### config.mk
export PLATFORM = ihp-sg13g2
export DESIGN_NAME = shift_unit_pipe
export DESIGN_NICKNAME = d
export VERILOG_FILES = /design/src/rtl/shift_unit_pipe.sv
export SDC_FILE = /design/constraint.sdc
export NUM_CORES = 1
export LEC_CHECK = 0
export BUFFER_PORTS_ARGS = -buffer_cell sg13g2_buf_4
export CORE_AREA = 22 22 203 206
export CTS_BUF_LIST = sg13g2_buf_16
export CTS_CLUSTER_SIZE = 6
export DETAILED_ROUTE_END_ITERATION = 10
export DIE_AREA = 0 0 225 228
export PLACE_DENSITY = 0.87
export SETUP_SLACK_MARGIN = 0.3
export SLEW_MARGIN = 20
export SYNTH_ARGS = -nofsm -noshare
export SYNTH_HDL_FRONTEND = slang
export SYNTH_SLANG_ARGS = --single-unit
### constraint.sdc
create_clock -name clock -period 2.03 [get_ports clock]
set_clock_uncertainty 0.1 [all_clocks]
set_input_delay 0.203 -clock clock [delete_from_list [all_inputs] [get_ports clock]]
set_output_delay 0.203 -clock clock [all_outputs]
set_load 0.005 [all_outputs]
### src/rtl/shift_unit_pipe.sv
// shift_unit_pipe: pipelined barrel shifter (SLL / SRL / SRA / ROR).
//
// One register stage per shift-amount bit. Stage k shifts by 2^k when its
// amount bit is set, otherwise it passes the word through unchanged. Each
// stage carries its own valid bit, so empty stages fill even while the
// output is stalled.
//
// Handshake: a transfer happens on a rising edge where valid && ready are
// both high. Stage k is ready when it is empty or the stage after it is
// ready; the last stage is ready when out_ready is high; in_ready is stage
// 0's ready. Ready therefore ripples combinationally from out_ready back to
// in_ready, while valid only moves forward through registers, so there is
// no combinational path from in_valid to out_valid.
//
// Configuration macro SHIFT_UNIT_ROT_EN:
//   defined   - op 2'b11 rotates right.
//   undefined - no rotate datapath; op 2'b11 behaves as SRA and the result
//               is flagged on out_illegal (registered with the last stage).
module shift_unit_pipe #(
  parameter int  WIDTH = 32,
  parameter int  TAG_W = 5,
  localparam int SHW   = $clog2(WIDTH)
) (
  input  logic             clock,
  input  logic             reset,
  input  logic             in_valid,
  output logic             in_ready,
  input  logic [WIDTH-1:0] in_data,
  input  logic [SHW-1:0]   in_amt,
  input  logic [1:0]       in_op,
  input  logic [TAG_W-1:0] in_tag,
  output logic             out_valid,
  input  logic             out_ready,
  output logic [WIDTH-1:0] out_data,
  output logic [TAG_W-1:0] out_tag,
  output logic             out_zero
`ifndef SHIFT_UNIT_ROT_EN
  ,
  output logic             out_illegal
`endif
);

  localparam logic [1:0] OP_SLL = 2'b00;
  localparam logic [1:0] OP_SRL = 2'b01;
  localparam logic [1:0] OP_SRA = 2'b10;
  localparam logic [1:0] OP_ROR = 2'b11;

  // Per-stage pipeline registers.
  logic [SHW-1:0]   r_valid;
  logic [WIDTH-1:0] r_data [SHW];
  logic [SHW-1:0]   r_amt  [SHW];
  logic [1:0]       r_op   [SHW];
  logic [TAG_W-1:0] r_tag  [SHW];
  logic             r_sign [SHW];

  // Result flags, only meaningful alongside the last stage.
  logic             r_zero;
`ifndef SHIFT_UNIT_ROT_EN
  logic             r_ill;
`endif

  // Inputs seen by each stage (stage 0 sees the ports, stage k sees k-1).
  logic [SHW-1:0]   w_src_valid;
  logic [WIDTH-1:0] w_src_data  [SHW];
  logic [SHW-1:0]   w_src_amt   [SHW];
  logic [1:0]       w_src_op    [SHW];
  logic [TAG_W-1:0] w_src_tag   [SHW];
  logic             w_src_sign  [SHW];
  logic [WIDTH-1:0] w_shifted   [SHW];
  logic [SHW-1:0]   w_ready;

  // Shift a word by a fixed power-of-two amount. The SRA fill comes from the
  // sign captured at entry, never from the partially shifted word, so that a
  // preceding stage's zero fill cannot corrupt it.
  function automatic logic [WIDTH-1:0] stage_shift(
    input logic [WIDTH-1:0] d,
    input logic [1:0]       op,
    input logic             sgn,
    input int               s
  );
    logic [WIDTH-1:0] fill_mask;
    logic [WIDTH-1:0] res;
    fill_mask = ~({WIDTH{1'b1}} >> s);
    res       = '0;
    case (op)
      OP_SLL:  res = d << s;
      OP_SRL:  res = d >> s;
      OP_SRA:  res = (d >> s) | (sgn ? fill_mask : '0);
`ifdef SHIFT_UNIT_ROT_EN
      OP_ROR:  res = (d >> s) | (d << (WIDTH - s));
`else
      OP_ROR:  res = (d >> s) | (sgn ? fill_mask : '0);
`endif
      default: res = d;
    endcase
    return res;
  endfunction

  // Ready chain: a stage can take a new word if it, or any stage between it
  // and the output, is empty, or if the consumer is taking the output.
  always_comb begin
    logic acc;
    w_ready = '0;
    acc     = out_ready;
    for (int k = SHW - 1; k >= 0; k--) begin
      acc        = acc | ~r_valid[k];
      w_ready[k] = acc;
    end
  end

  // Route each stage's source fields and compute its shifted word.
  always_comb begin
    w_src_valid    = '0;
    w_src_valid[0] = in_valid;
    w_src_data[0]  = in_data;
    w_src_amt[0]   = in_amt;
    w_src_op[0]    = in_op;
    w_src_tag[0]   = in_tag;
    w_src_sign[0]  = in_data[WIDTH-1];
    for (int k = 1; k < SHW; k++) begin
      w_src_valid[k] = r_valid[k-1];
      w_src_data[k]  = r_data[k-1];
      w_src_amt[k]   = r_amt[k-1];
      w_src_op[k]    = r_op[k-1];
      w_src_tag[k]   = r_tag[k-1];
      w_src_sign[k]  = r_sign[k-1];
    end
    for (int k = 0; k < SHW; k++) begin
      if (w_src_amt[k][k]) begin
        w_shifted[k] = stage_shift(w_src_data[k], w_src_op[k], w_src_sign[k], 1 << k);
      end else begin
        w_shifted[k] = w_src_data[k];
      end
    end
  end

  // Stage registers: load whenever the stage is ready; payload only moves
  // with a valid word so a stalled or drained stage keeps its contents.
  always_ff @(posedge clock or negedge reset) begin
    if (!reset) begin
      r_valid <= '0;
      for (int k = 0; k < SHW; k++) begin
        r_data[k] <= '0;
        r_amt[k]  <= '0;
        r_op[k]   <= '0;
        r_tag[k]  <= '0;
        r_sign[k] <= 1'b0;
      end
    end else begin
      for (int k = 0; k < SHW; k++) begin
        if (w_ready[k]) begin
          r_valid[k] <= w_src_valid[k];
          if (w_src_valid[k]) begin
            r_data[k] <= w_shifted[k];
            r_amt[k]  <= w_src_amt[k];
            r_op[k]   <= w_src_op[k];
            r_tag[k]  <= w_src_tag[k];
            r_sign[k] <= w_src_sign[k];
          end
        end
      end
    end
  end

  // Result flags are computed from the last stage's inputs and registered
  // with it, so they change exactly when out_data changes.
  always_ff @(posedge clock or negedge reset) begin
    if (!reset) begin
      r_zero <= 1'b0;
`ifndef SHIFT_UNIT_ROT_EN
      r_ill  <= 1'b0;
`endif
    end else if (w_ready[SHW-1] && w_src_valid[SHW-1]) begin
      r_zero <= (w_shifted[SHW-1] == '0);
`ifndef SHIFT_UNIT_ROT_EN
      r_ill  <= (w_src_op[SHW-1] == OP_ROR);
`endif
    end
  end

  assign in_ready  = w_ready[0];
  assign out_valid = r_valid[SHW-1];
  assign out_data  = r_data[SHW-1];
  assign out_tag   = r_tag[SHW-1];
  assign out_zero  = r_zero;
`ifndef SHIFT_UNIT_ROT_EN
  assign out_illegal = r_ill;
`endif

endmodule

Word level (Yosys, flattened, before mapping)
Index checks and enable logic that the tools add are counted.
{"block": "word_totals", "ff_bits": 224, "in_bits": 48, "out_inout_bits": 41, "elab_cells": 91}
{"block": "op_classes", "eq_ne": 15, "mux": 15, "n_bitwise": 15, "reduce_logical": 17}
{"operator": "$pmux W32 S3", "count": 5}
{"operator": "$mux W32", "count": 10}
{"operator": "$logic_not A32 Y1", "count": 1}
{"operator": "$or A16 B32 Y32", "count": 1}
{"operator": "$or A24 B32 Y32", "count": 1}
{"operator": "$or A28 B32 Y32", "count": 1}
{"operator": "$or A30 B32 Y32", "count": 1}
{"operator": "$or A31 B32 Y32", "count": 1}
{"operator": "$eq A2 B2 Y1 const B", "count": 10}
{"operator": "$eq A2 B1 Y1 const B", "count": 5}
{"operator": "$logic_not A2 Y1", "count": 5}
{"operator": "$reduce_and A2 Y1", "count": 5}
{"operator": "$reduce_or A2 Y1", "count": 5}
{"operator": "$not A1 Y1", "count": 5}
{"operator": "$or A1 B1 Y1", "count": 5}
{"operator": "$logic_and A1 B1 Y1", "count": 1}

Longest topological paths before layout
Gate-level depths: netlist (run 1).
{"block": "logic_depth", "word_depth": 7, "depth_mapped": 8, "depth_no_buf": 6}

Least setup slack after synthesis (run 1)
No wires, ideal clock.
{"block": "synth_timing", "kind": "reg-to-reg", "start": "register r_amt[9] (netlist bit)", "end": "register r_zero (netlist: out_zero)", "setup_ns": 0.129, "arrival_time_ns": 0.967, "required_ns": 1.801, "slack_ns": 0.834, "stages_incl_launch_ff": 9, "n_path_buf": 2, "synth_period_minus_slack_ns": 1.196, "cell_sequence": "dfrbpq_1 > buf_16 > inv_16 > a21oi_2 > buf_8 > a22oi_1 > nor4_1 > nand4_1 > o21ai_1"}
{"block": "synth_via", "elab_chain_len": 2}
{"item": "start, declared", "line": "51", "text": "logic [SHW-1:0] r_amt [SHW];"}
{"item": "start signal, assigned by index", "line": "155", "text": "r_amt[k] <= w_src_amt[k];"}
{"item": "$mux W32", "line": "129", "text": "if (w_src_amt[k][k]) begin"}
{"item": "$logic_not A32 Y1", "line": "174", "text": "r_zero <= (w_shifted[SHW-1] == '0);"}
{"item": "end signal, assigned", "line": "174"}
{"item": "end, declared", "line": "57", "text": "logic r_zero;"}
Every way passes these cells.
A chain may end at the register's enable or synchronous reset.

Final worst setup path (run 1)
Ends and elaborated chain as after synthesis.

==> results of run 1 <==
[kinds of logic (layout without fill, tap and decap cells)]
logic type / after synthesis / count (layout) / synth area share, %
and+or+nand+nor: 490 / 490 / 19.2
DFF: 214 / 214 / 50.2
muxes: 64 / 64 / 5.56
buffers and inverters: 169 / 348 / 7.67
AOI/OAI and AO/OA: 386 / 386 / 17.3
[layout make-up]
type | count | area share (%)
flip-flops and latches | 214 | 43.1
multi-input cells | 940 | 36.1
repair buffers | 280 | 11.1
clock buffers | 49 | 9.13
inverters | 18 | 0.522
clock inverters | 1 | 0.0298
[per-layer routing]
metal   GRT usage [%]  vias to the layer above  wire, µm
Metal1              -                     5051         -
Metal2           28.9                     4719     20600
Metal3           14.1                      592     15900
Metal4          0.557                       19      3750
Metal5              0                        -        55
[per-stage QoR]
| step | power [mW] | area, µm² | utilization (%) | cells |
|---|---|---|---|---|
| floorplan | 11.1 | 20900 | - | 1323 |
| global placement | 12.2 | 22100 | 67.5 | 1451 |
| detailed placement | 12.4 | 22100 | 67.5 | 1451 |
| CTS | 17.5 | 24300 | 74.3 | 1502 |
| global route | 18.2 | 24300 | 74.3 | 1502 |
| finish | 17.5 | 24300 | 74.3 | 1502 |
[cell usage in the layout, fill, tap and decap left out]
master / n
a21o_1: 11
a21oi_1: 24
a21oi_2: 1
a221oi_1: 1
a22oi_1: 36
and2_1: 6
and3_2: 1
buf_1: 182
buf_16: 49
buf_2: 8
buf_4: 89
dfrbpq_1: 213
dfrbpq_2: 1
dlygate4sd3_1: 1
inv_1: 17
inv_16: 1
inv_2: 1
mux2_1: 64
nand2_1: 277
nand2_2: 31
nand2b_1: 19
nand3_1: 110
nand4_1: 4
nor2_1: 18
nor2_2: 1
nor2b_1: 3
nor2b_2: 1
nor3_1: 3
nor4_1: 8
nor4_2: 1
o21ai_1: 313
or2_1: 6
or3_1: 1
[flip-flops by register name, indices dropped and copies added, names as in the netlist]
| name | flops |
|---|---|
| out_data | 32 |
| out_illegal | 1 |
| out_tag | 5 |
| out_zero | 1 |
| r_amt | 10 |
| r_data | 128 |
| r_op | 8 |
| r_sign | 4 |
| r_tag | 20 |
| r_valid | 5 |
[what timing repair did]
| action | CTS | global route |
|---|---|---|
| hold endpoints to repair | 1 | 0 |
| setup endpoints to repair | 0 | 1 |
| hold buffers | 1 | 0 |
| gates resized for setup | 0 | 1 |
[worst paths after layout]
path | start | endpoint | slack (ps) | depth (start not counted)
max | r_amt[9] | out_zero | 400 | 7
min | in_tag[2] | r_tag[22] | 40 | 2
max in group asynchronous | reset | r_data[48] | 1000 | 4
min in group asynchronous | reset | r_data[150] | 70 | 1
max reg2reg | r_amt[9] | out_zero | 400 | 7
min reg2reg | out_data[23] | out_data[23] | 180 | 2
[report_power, final]
| group | switching [mW] | internal (mW) | total, mW |
|---|---|---|---|
| clock | 1.44 | 3.50 | 4.95 |
| sequential | 0.997 | 7.75 | 8.75 |
| combinational | 2.13 | 1.69 | 3.82 |
==> flow_summary.json, run 1 <==
{
  "yosys.area.top_type_share_pct": 50.2,
  "synth-main-ff-cell": "dfrbpq_1",
  "rsz0062_at_grt": "no",
  "cts_tree": "built",
  "peakVddDrop_uv": 9300,
  "worstSetupPathType": "register to register",
  "yosysMostFrequentCell": "o21ai_1",
  "core_region_area_mm2": 0.0327,
  "ys_ff_latch": 214,
  "drtIter0Drc": 759,
  "grt_pass1_vias": 9528,
  "finalSetupViolations": 0,
  "fanout_violations": 0,
  "ys_seq_area_share_pct": 50.2,
  "num-fill-cells": 1270,
  "outcome": "completed",
  "yosysWarnings": 1,
  "setup.worst_path.end_class": "register",
  "synth.net_count": 1371,
  "powerDensity_mw_per_mm2": 720,
  "via_per_inst": 6.91,
  "cts_buffers": 45,
  "postLayoutSetupSlackWorst_ps": 404,
  "portBuffers": 88,
  "wl_per_cell_um": 26.8,
  "gp_congestion": 0.541,
  "max_freq_ghz": 0.615,
  "die_h_um": 228,
  "rows": 48,
  "cts_setup_buffers": 0,
  "synth.avg_cell_area_um2": 15.8,
  "slowest_stage": "dfrbpq_2",
  "layout_min_cycle_time_ps": 1630,
  "clkSinkCount": 214,
  "antennaDiodeCount": 0,
  "relSlewSlack_pct": 89.3,
  "areaGrowthSynthToFinish_pct": 16.6,
  "cap_violations": 0,
  "cp.arrival_ps": 1640,
  "p_leak_nw": 747,
  "cp_max_fo": 8,
  "drive_gt1_share_pct": 12.3,
  "clk_latency_ps": 260,
  "hold_ws_ps": 37.4,
  "worst-path-buf-inv": 2,
  "worst_hold_path_type": "primary input to register",
  "multi_input_area_mm2": 0.00879,
  "ios": 89,
  "die_x_um": 225,
  "cp-start-kind": "register",
  "drtPass1Iterations": 5,
  "postRouteAntennaNets": 0,
  "grt-ovfl-total": 0,
  "antenna_found_initial": 0,
  "postSynthCellCount": 1323,
  "synth_top_area_cell": "dfrbpq_1",
  "ys_top_cells_by_count": "o21ai_1, nand2_1, dfrbpq_1, nand3_1, buf_1",
  "grt_max_degree": 9,
  "critPathTopFamily": "simple AND/OR/NAND/NOR gates",
  "post-route-period-util_pct": 80.1,
  "dieArea_mm2": 0.0513,
  "cts-root-buf": "buf_16",
  "dp_slack_ps": 439,
  "ctsHtreeMaxLevel": 3,
  "path_cells": "inv_16 -> a21oi_2 -> buf_1 -> a22oi_1 -> nor4_1 -> nand4_1 -> o21ai_1",
  "netlist-cell-type-count": 31,
  "clk_path_buf_depth": 3,
  "taps": 0,
  "grt_use_total_pct": 10.4,
  "cp.required_ps": 2050,
  "num_vias": 10400,
  "drv_slew": 0,
  "worstMarginPinSlew_ps": 268,
  "regArea_mm2": 0.0105,
  "grt_pass1_wl_um": 63800,
  "synth.area.top_cells": "dfrbpq_1, o21ai_1, nand2_1",
  "fin_nets": 1547,
  "tns_ps": 0,
  "initial_core_util_pct": 63.8,
  "totalWireLength_um": 40300,
  "cpPeakStageDelay_ps": 260,
  "dpl.hpwl_um": 28400,
  "finalHoldViolations": 0,
  "drc": 0,
  "synth_area_mm2": 0.0209,
  "clk_pin_slew_ps": 20
}
(Power assumes the default switching activity.)
==> inputs of run 2 (changes only) <==
CORE_AREA = 22 22 210 213   (was 22 22 203 206)
DIE_AREA = 0 0 232 235   (was 0 0 225 228)
PLACE_DENSITY = 0.81   (was 0.87)
clock period = 1.5 ns   (was 2.03 ns; I/O delays follow)
==> run 2 against run 1 <==
- total power up 49%
- sequential share of layout area down 5.9 points
- critical path type unchanged
- clock-buffer cell count unchanged
- largest cell class unchanged
- sequential power up 38%
- design area up 16%
- core utilization up 5.2 points
- cell count up 7.6%
- via count up 13%
- setup slack worse by 240 ps
- critical path depth down 2
==> flow_summary.json, run 2 (synthesis results as in run 1) <==
{
  "antennaDiodeCount": 0,
  "cp.arrival_ps": 1360,
  "switchingPower_mw": 7.26,
  "grt_use_metal4_pct": 0.480,
  "grt_use_total_pct": 10.0,
  "layout_common_cells": "o21ai_1, dfrbpq_1, nand2_1",
  "wl_per_cell_um": 32.0,
  "grt-ovfl-total": 0,
  "dieArea_mm2": 0.0545,
  "initial_core_util_pct": 58.9,
  "die_x_um": 232,
  "worstSetupPathType": "register to register",
  "cts_tree": "built",
  "outcome": "completed",
  "drtIter0Drc": 1099,
  "p_leak_nw": 793,
  "max_freq_ghz": 0.748,
  "num-fill-cells": 1137,
  "tns_ps": 0,
  "powerDensity_mw_per_mm2": 923,
  "cp_max_fo": 3,
  "clkSinkCount": 214,
  "r2r_cells": 5,
  "grt_pass1_wl_um": 65700,
  "num_vias": 11700,
  "min_delay_path_depth": 3,
  "clk_path_buf_depth": 3,
  "finalHoldViolations": 0,
  "critPathTopFamily": "simple AND/OR/NAND/NOR gates",
  "rsz0062_at_grt": "yes",
  "postRouteAntennaNets": 0,
  "areaGrowthSynthToFinish_pct": 35.1,
  "worst_hold_path_type": "primary input to register",
  "busiest_layer": "Metal2",
  "core_region_area_mm2": 0.0355,
  "post-route-period-util_pct": 89.1,
  "drive_gt1_share_pct": 23.5,
  "final_common_cell": "o21ai_1",
  "combPwrFrac_pct": 27.6,
  "switching_share_pct": 27.9,
  "clk_latency_ps": 260,
  "taps": 0,
  "slowest_stage": "nor4_1",
  "rows": 50,
  "setup.worst_path.end_class": "register",
  "cp-start-kind": "register",
  "cp.required_ps": 1530,
  "dp_slack_ps": 57.3,
  "fin_nets": 1661,
  "portBuffers": 88,
  "layout_min_cycle_time_ps": 1340,
  "relSlewSlack_pct": 88.8,
  "fanout_violations": 0,
  "fin_area_mm2": 0.0282,
  "postLayoutSetupSlackWorst_ps": 163,
  "totalWireLength_um": 51700,
  "finalSetupViolations": 0,
  "drtPass1Iterations": 5,
  "holdCritStartpoint": "in_data[3]",
  "worstMarginPinSlew_ps": 280,
  "grt_max_degree": 9,
  "peakVddDrop_uv": 14700,
  "cap_violations": 0,
  "regArea_mm2": 0.0105,
  "drv_slew": 0,
  "worst-path-buf-inv": 0,
  "cts-root-buf": "buf_16",
  "cpPeakStageDelay_ps": 270,
  "use_metal2_pct": 27.3,
  "grt_pass1_vias": 9908,
  "regMostFlops": "r_data",
  "power_mw": 26.0,
  "antenna_found_initial": 0,
  "p_clk_share_pct": 26.1,
  "via_per_inst": 7.25,
  "dpl.hpwl_um": 29800,
  "largest_register_ff_count": 128,
  "clk_pin_slew_ps": 20,
  "dpl_cell_area_mm2": 0.0227,
  "multi_input_area_mm2": 0.00909,
  "regToRegStartpoint": "r_data[58]",
  "hold_ws_ps": 28.5,
  "internal_power_mw": 18.8,
  "worst-r2r-setup-slack_ps": 160,
  "sequentialPowerShare_pct": 46.3,
  "cts_buffers": 45,
  "ctsHtreeMaxLevel": 3,
  "grtUsagemetal3_pct": 13.9,
  "gp_congestion": 0.538,
  "worst_path_most_repeated_cell": "nand4_1",
  "die_h_um": 235,
  "path_cells": "nor4_1 -> nand4_1 -> a22oi_1 -> nand4_1 -> o21ai_1",
  "ios": 89,
  "drc": 0,
  "hold_end": "r_data[131]",
  "rr_endpoint": "out_zero"
}
## run 2: area by class of cell
cell class | count | area share, %
Sequential cell | 214 | 37.2
Multi-Input combinational cell | 940 | 32.2
Timing Repair Buffer | 394 | 22.2
Clock buffer | 49 | 7.88
Inverter | 18 | 0.450
Clock inverter | 1 | 0.0257
## run 2: worst min-delay path: cells and delay by family
| family | cells | cell delay (ps) |
|---|---|---|
| AO/OA/AOI/OAI | 2 | 140 |
| buffers and inverters | 1 | 60 |
## run 2: routing by layer
metal | wire length, µm | part of all wire [%]
Metal5 | 53 | 0.10
Metal4 | 6360 | 12
Metal3 | 19500 | 38
Metal2 | 25800 | 50
## run 2: stage by stage
step,util [%],cells
global placement,63.9,1485
global route,79.5,1616
detailed placement,63.9,1485
floorplan,-,1323
CTS,72.8,1571
finish,79.5,1616
## run 2: worst max path at each step
stage / start / to / slack, ps / cells past startpoint
after global placement: r_valid[4] / r_data[151] / 100 / 8
final: r_data[58] / out_zero / 160 / 5
after CTS: r_valid[4] / in_ready / 220 / 5
after global routing: r_valid[4] / r_data[80] / 40 / 8
after floorplan: r_amt[9] / out_zero / 300 / 8
after detailed placement: r_valid[4] / r_data[149] / 60 / 8
## run 2: timing repair
item / 4_1_cts / 5_1_grt
setup buffers: 23 / 45
pin swaps: 15 / 28
setup endpoints to repair: 150 / 191
gates resized for setup: 73 / 229
hold buffers: 13 / 0
hold endpoints to repair: 13 / 0
## run 2: power by group through the flow
stage          clock network, mW  registers [mW]  logic, mW
6_report                    6.79            12.1       7.18
5_1_grt                     7.00            12.2       7.73
4_1_cts                     6.67            11.8       5.61
3_5_place_dp                   0            11.8       5.18
3_3_place_gp                   0            11.8       5.01
2_1_floorplan                  0            11.2       3.84
==> inputs of run 3 (changes only) <==
REMOVE_ABC_BUFFERS = 1   (was not set)
==> run 3 against run 2 <==
- sequential share of layout area is 1.2 points higher
- critical path type unchanged
- first-iteration DRC count is 38% lower
- sequential cell count stayed put
- register-to-register slack worse by 60 ps
- cell count is 2.4% lower
- wire length is 21% lower
- non-clock buffer count is 38 lower
- global-route usage is 0.64 points lower
- largest power group unchanged
- clock-buffer cell count stayed put
- critical path depth is 3 higher
- core utilization is 2.5 points lower
==> flow_summary.json, run 3 (synthesis results as in run 1) <==
{
  "outcome": "completed",
  "clk_pin_slew_ps": 20,
  "cp_max_fo": 7,
  "num_vias": 10400,
  "die_h_um": 235,
  "portBuffers": 88,
  "taps": 0,
  "via_per_inst": 6.59,
  "grt_pass1_wl_um": 61700,
  "rows": 50,
  "drc": 0,
  "grt-ovfl-total": 0,
  "areaGrowthSynthToFinish_pct": 30.8,
  "num-fill-cells": 1290,
  "drtIter0Drc": 678,
  "antennaDiodeCount": 0,
  "multi_input_area_mm2": 0.00902,
  "worstMarginPinSlew_ps": 239,
  "worstSetupPathType": "register to register",
  "cp.required_ps": 1540,
  "cp-start-kind": "register",
  "peakVddDrop_uv": 19200,
  "ctsHtreeMaxLevel": 3,
  "wl_per_cell_um": 25.7,
  "grt_pass1_vias": 9643,
  "final_common_cell": "o21ai_1",
  "drive_gt1_share_pct": 22.8,
  "worst_hold_path_type": "primary input to register",
  "core_region_area_mm2": 0.0355,
  "relSlewSlack_pct": 90.5,
  "largest_register_ff_count": 128,
  "layout_min_cycle_time_ps": 1390,
  "cts-root-buf": "buf_16",
  "ios": 89,
  "layout_common_cells": "o21ai_1, nand2_1, dfrbpq_1",
  "dieArea_mm2": 0.0545,
  "cts_tree": "built",
  "rsz0062_at_grt": "yes",
  "setup.worst_path.end_class": "register",
  "clkSinkCount": 214,
  "grt_use_total_pct": 9.36,
  "initial_core_util_pct": 58.9,
  "p_leak_nw": 814,
  "tns_ps": 0,
  "regMostFlops": "r_data",
  "fin_nets": 1623,
  "postRouteAntennaNets": 0,
  "drtPass1Iterations": 5,
  "drv_slew": 0,
  "regArea_mm2": 0.0105,
  "finalSetupViolations": 0,
  "finalHoldViolations": 0,
  "antenna_found_initial": 0,
  "post-route-period-util_pct": 92.9,
  "final_cell_count_no_fill": 1578,
  "clk_path_buf_depth": 3,
  "cap_violations": 0,
  "powerDensity_mw_per_mm2": 905,
  "grt_max_degree": 9,
  "totalWireLength_um": 40600,
  "fanout_violations": 0,
  "max_freq_ghz": 0.718,
  "cts_buffers": 45,
  "gp_congestion": 0.533,
  "clk_latency_ps": 260,
  "die_x_um": 232,
  "dp.cells": 1481,
  "dpl.hpwl_um": 28300,
  "cp.arrival_ps": 1430
}
[run 3: cell type report]
class	instances	share of cell area, %
clock buffers	49	8.14
clock inverters	1	0.0266
inverters	18	0.465
multi-input cells	940	33.0
flip-flops and latches	214	38.4
repair buffers	356	19.9
[run 3: worst paths after layout]
path	startpoint	end	slack [ps]	cells after the start
setup / recovery	r_valid[4]	r_tag[21]	110	8
hold / removal	in_data[14]	r_data[142]	20	3
setup reg to reg	r_valid[4]	r_tag[21]	110	8
hold reg to reg	out_data[7]	out_data[7]	180	2
max in group asynchronous	reset	out_data[2]	390	5
min in group asynchronous	reset	r_valid[0]	380	2
[run 3: metal layers]
metal	routed length, µm	up-vias	GRT usage, %
Metal5	19	-	0
Metal4	2920	2	0.415
Metal3	15800	470	13.0
Metal2	21900	4703	25.6
Metal1	-	5225	-
[run 3: per-stage QoR]
stage               area (µm²)  utilization (%)  worst slack [ps]  hold WS (ps)  power, mW
floorplan                19400                -              -505           147       14.5
global placement         22700             63.9              75.4           176       16.7
detailed placement       22700             63.9              17.9           179       16.9
CTS                      26300             74.2               158         0.397       24.1
global route             27300             77.0              46.7          6.50       25.8
finish                   27300             77.0               107          23.2       24.7
[run 3: timing repair]
action,CTS,global route
hold buffers,12,0
setup buffers,23,12
gates resized for setup,134,101
hold endpoints to repair,12,0
setup endpoints to repair,159,188
pin swaps,20,8
[run 3: critical path, stage by stage, from the launching register on]
cell and delay [ps]:
dfrbpq_1 170, nor2b_2 130, and3_2 180, nand3_1 150, nand2_2 100, buf_16 100
buf_1 90, buf_8 90, mux2_1 150
[run 3: report_power, final]
group          internal, mW  total (mW)  switching [mW]
sequential             10.5        11.8            1.33
clock                  4.74        6.67            1.93
combinational          3.20        6.23            3.03
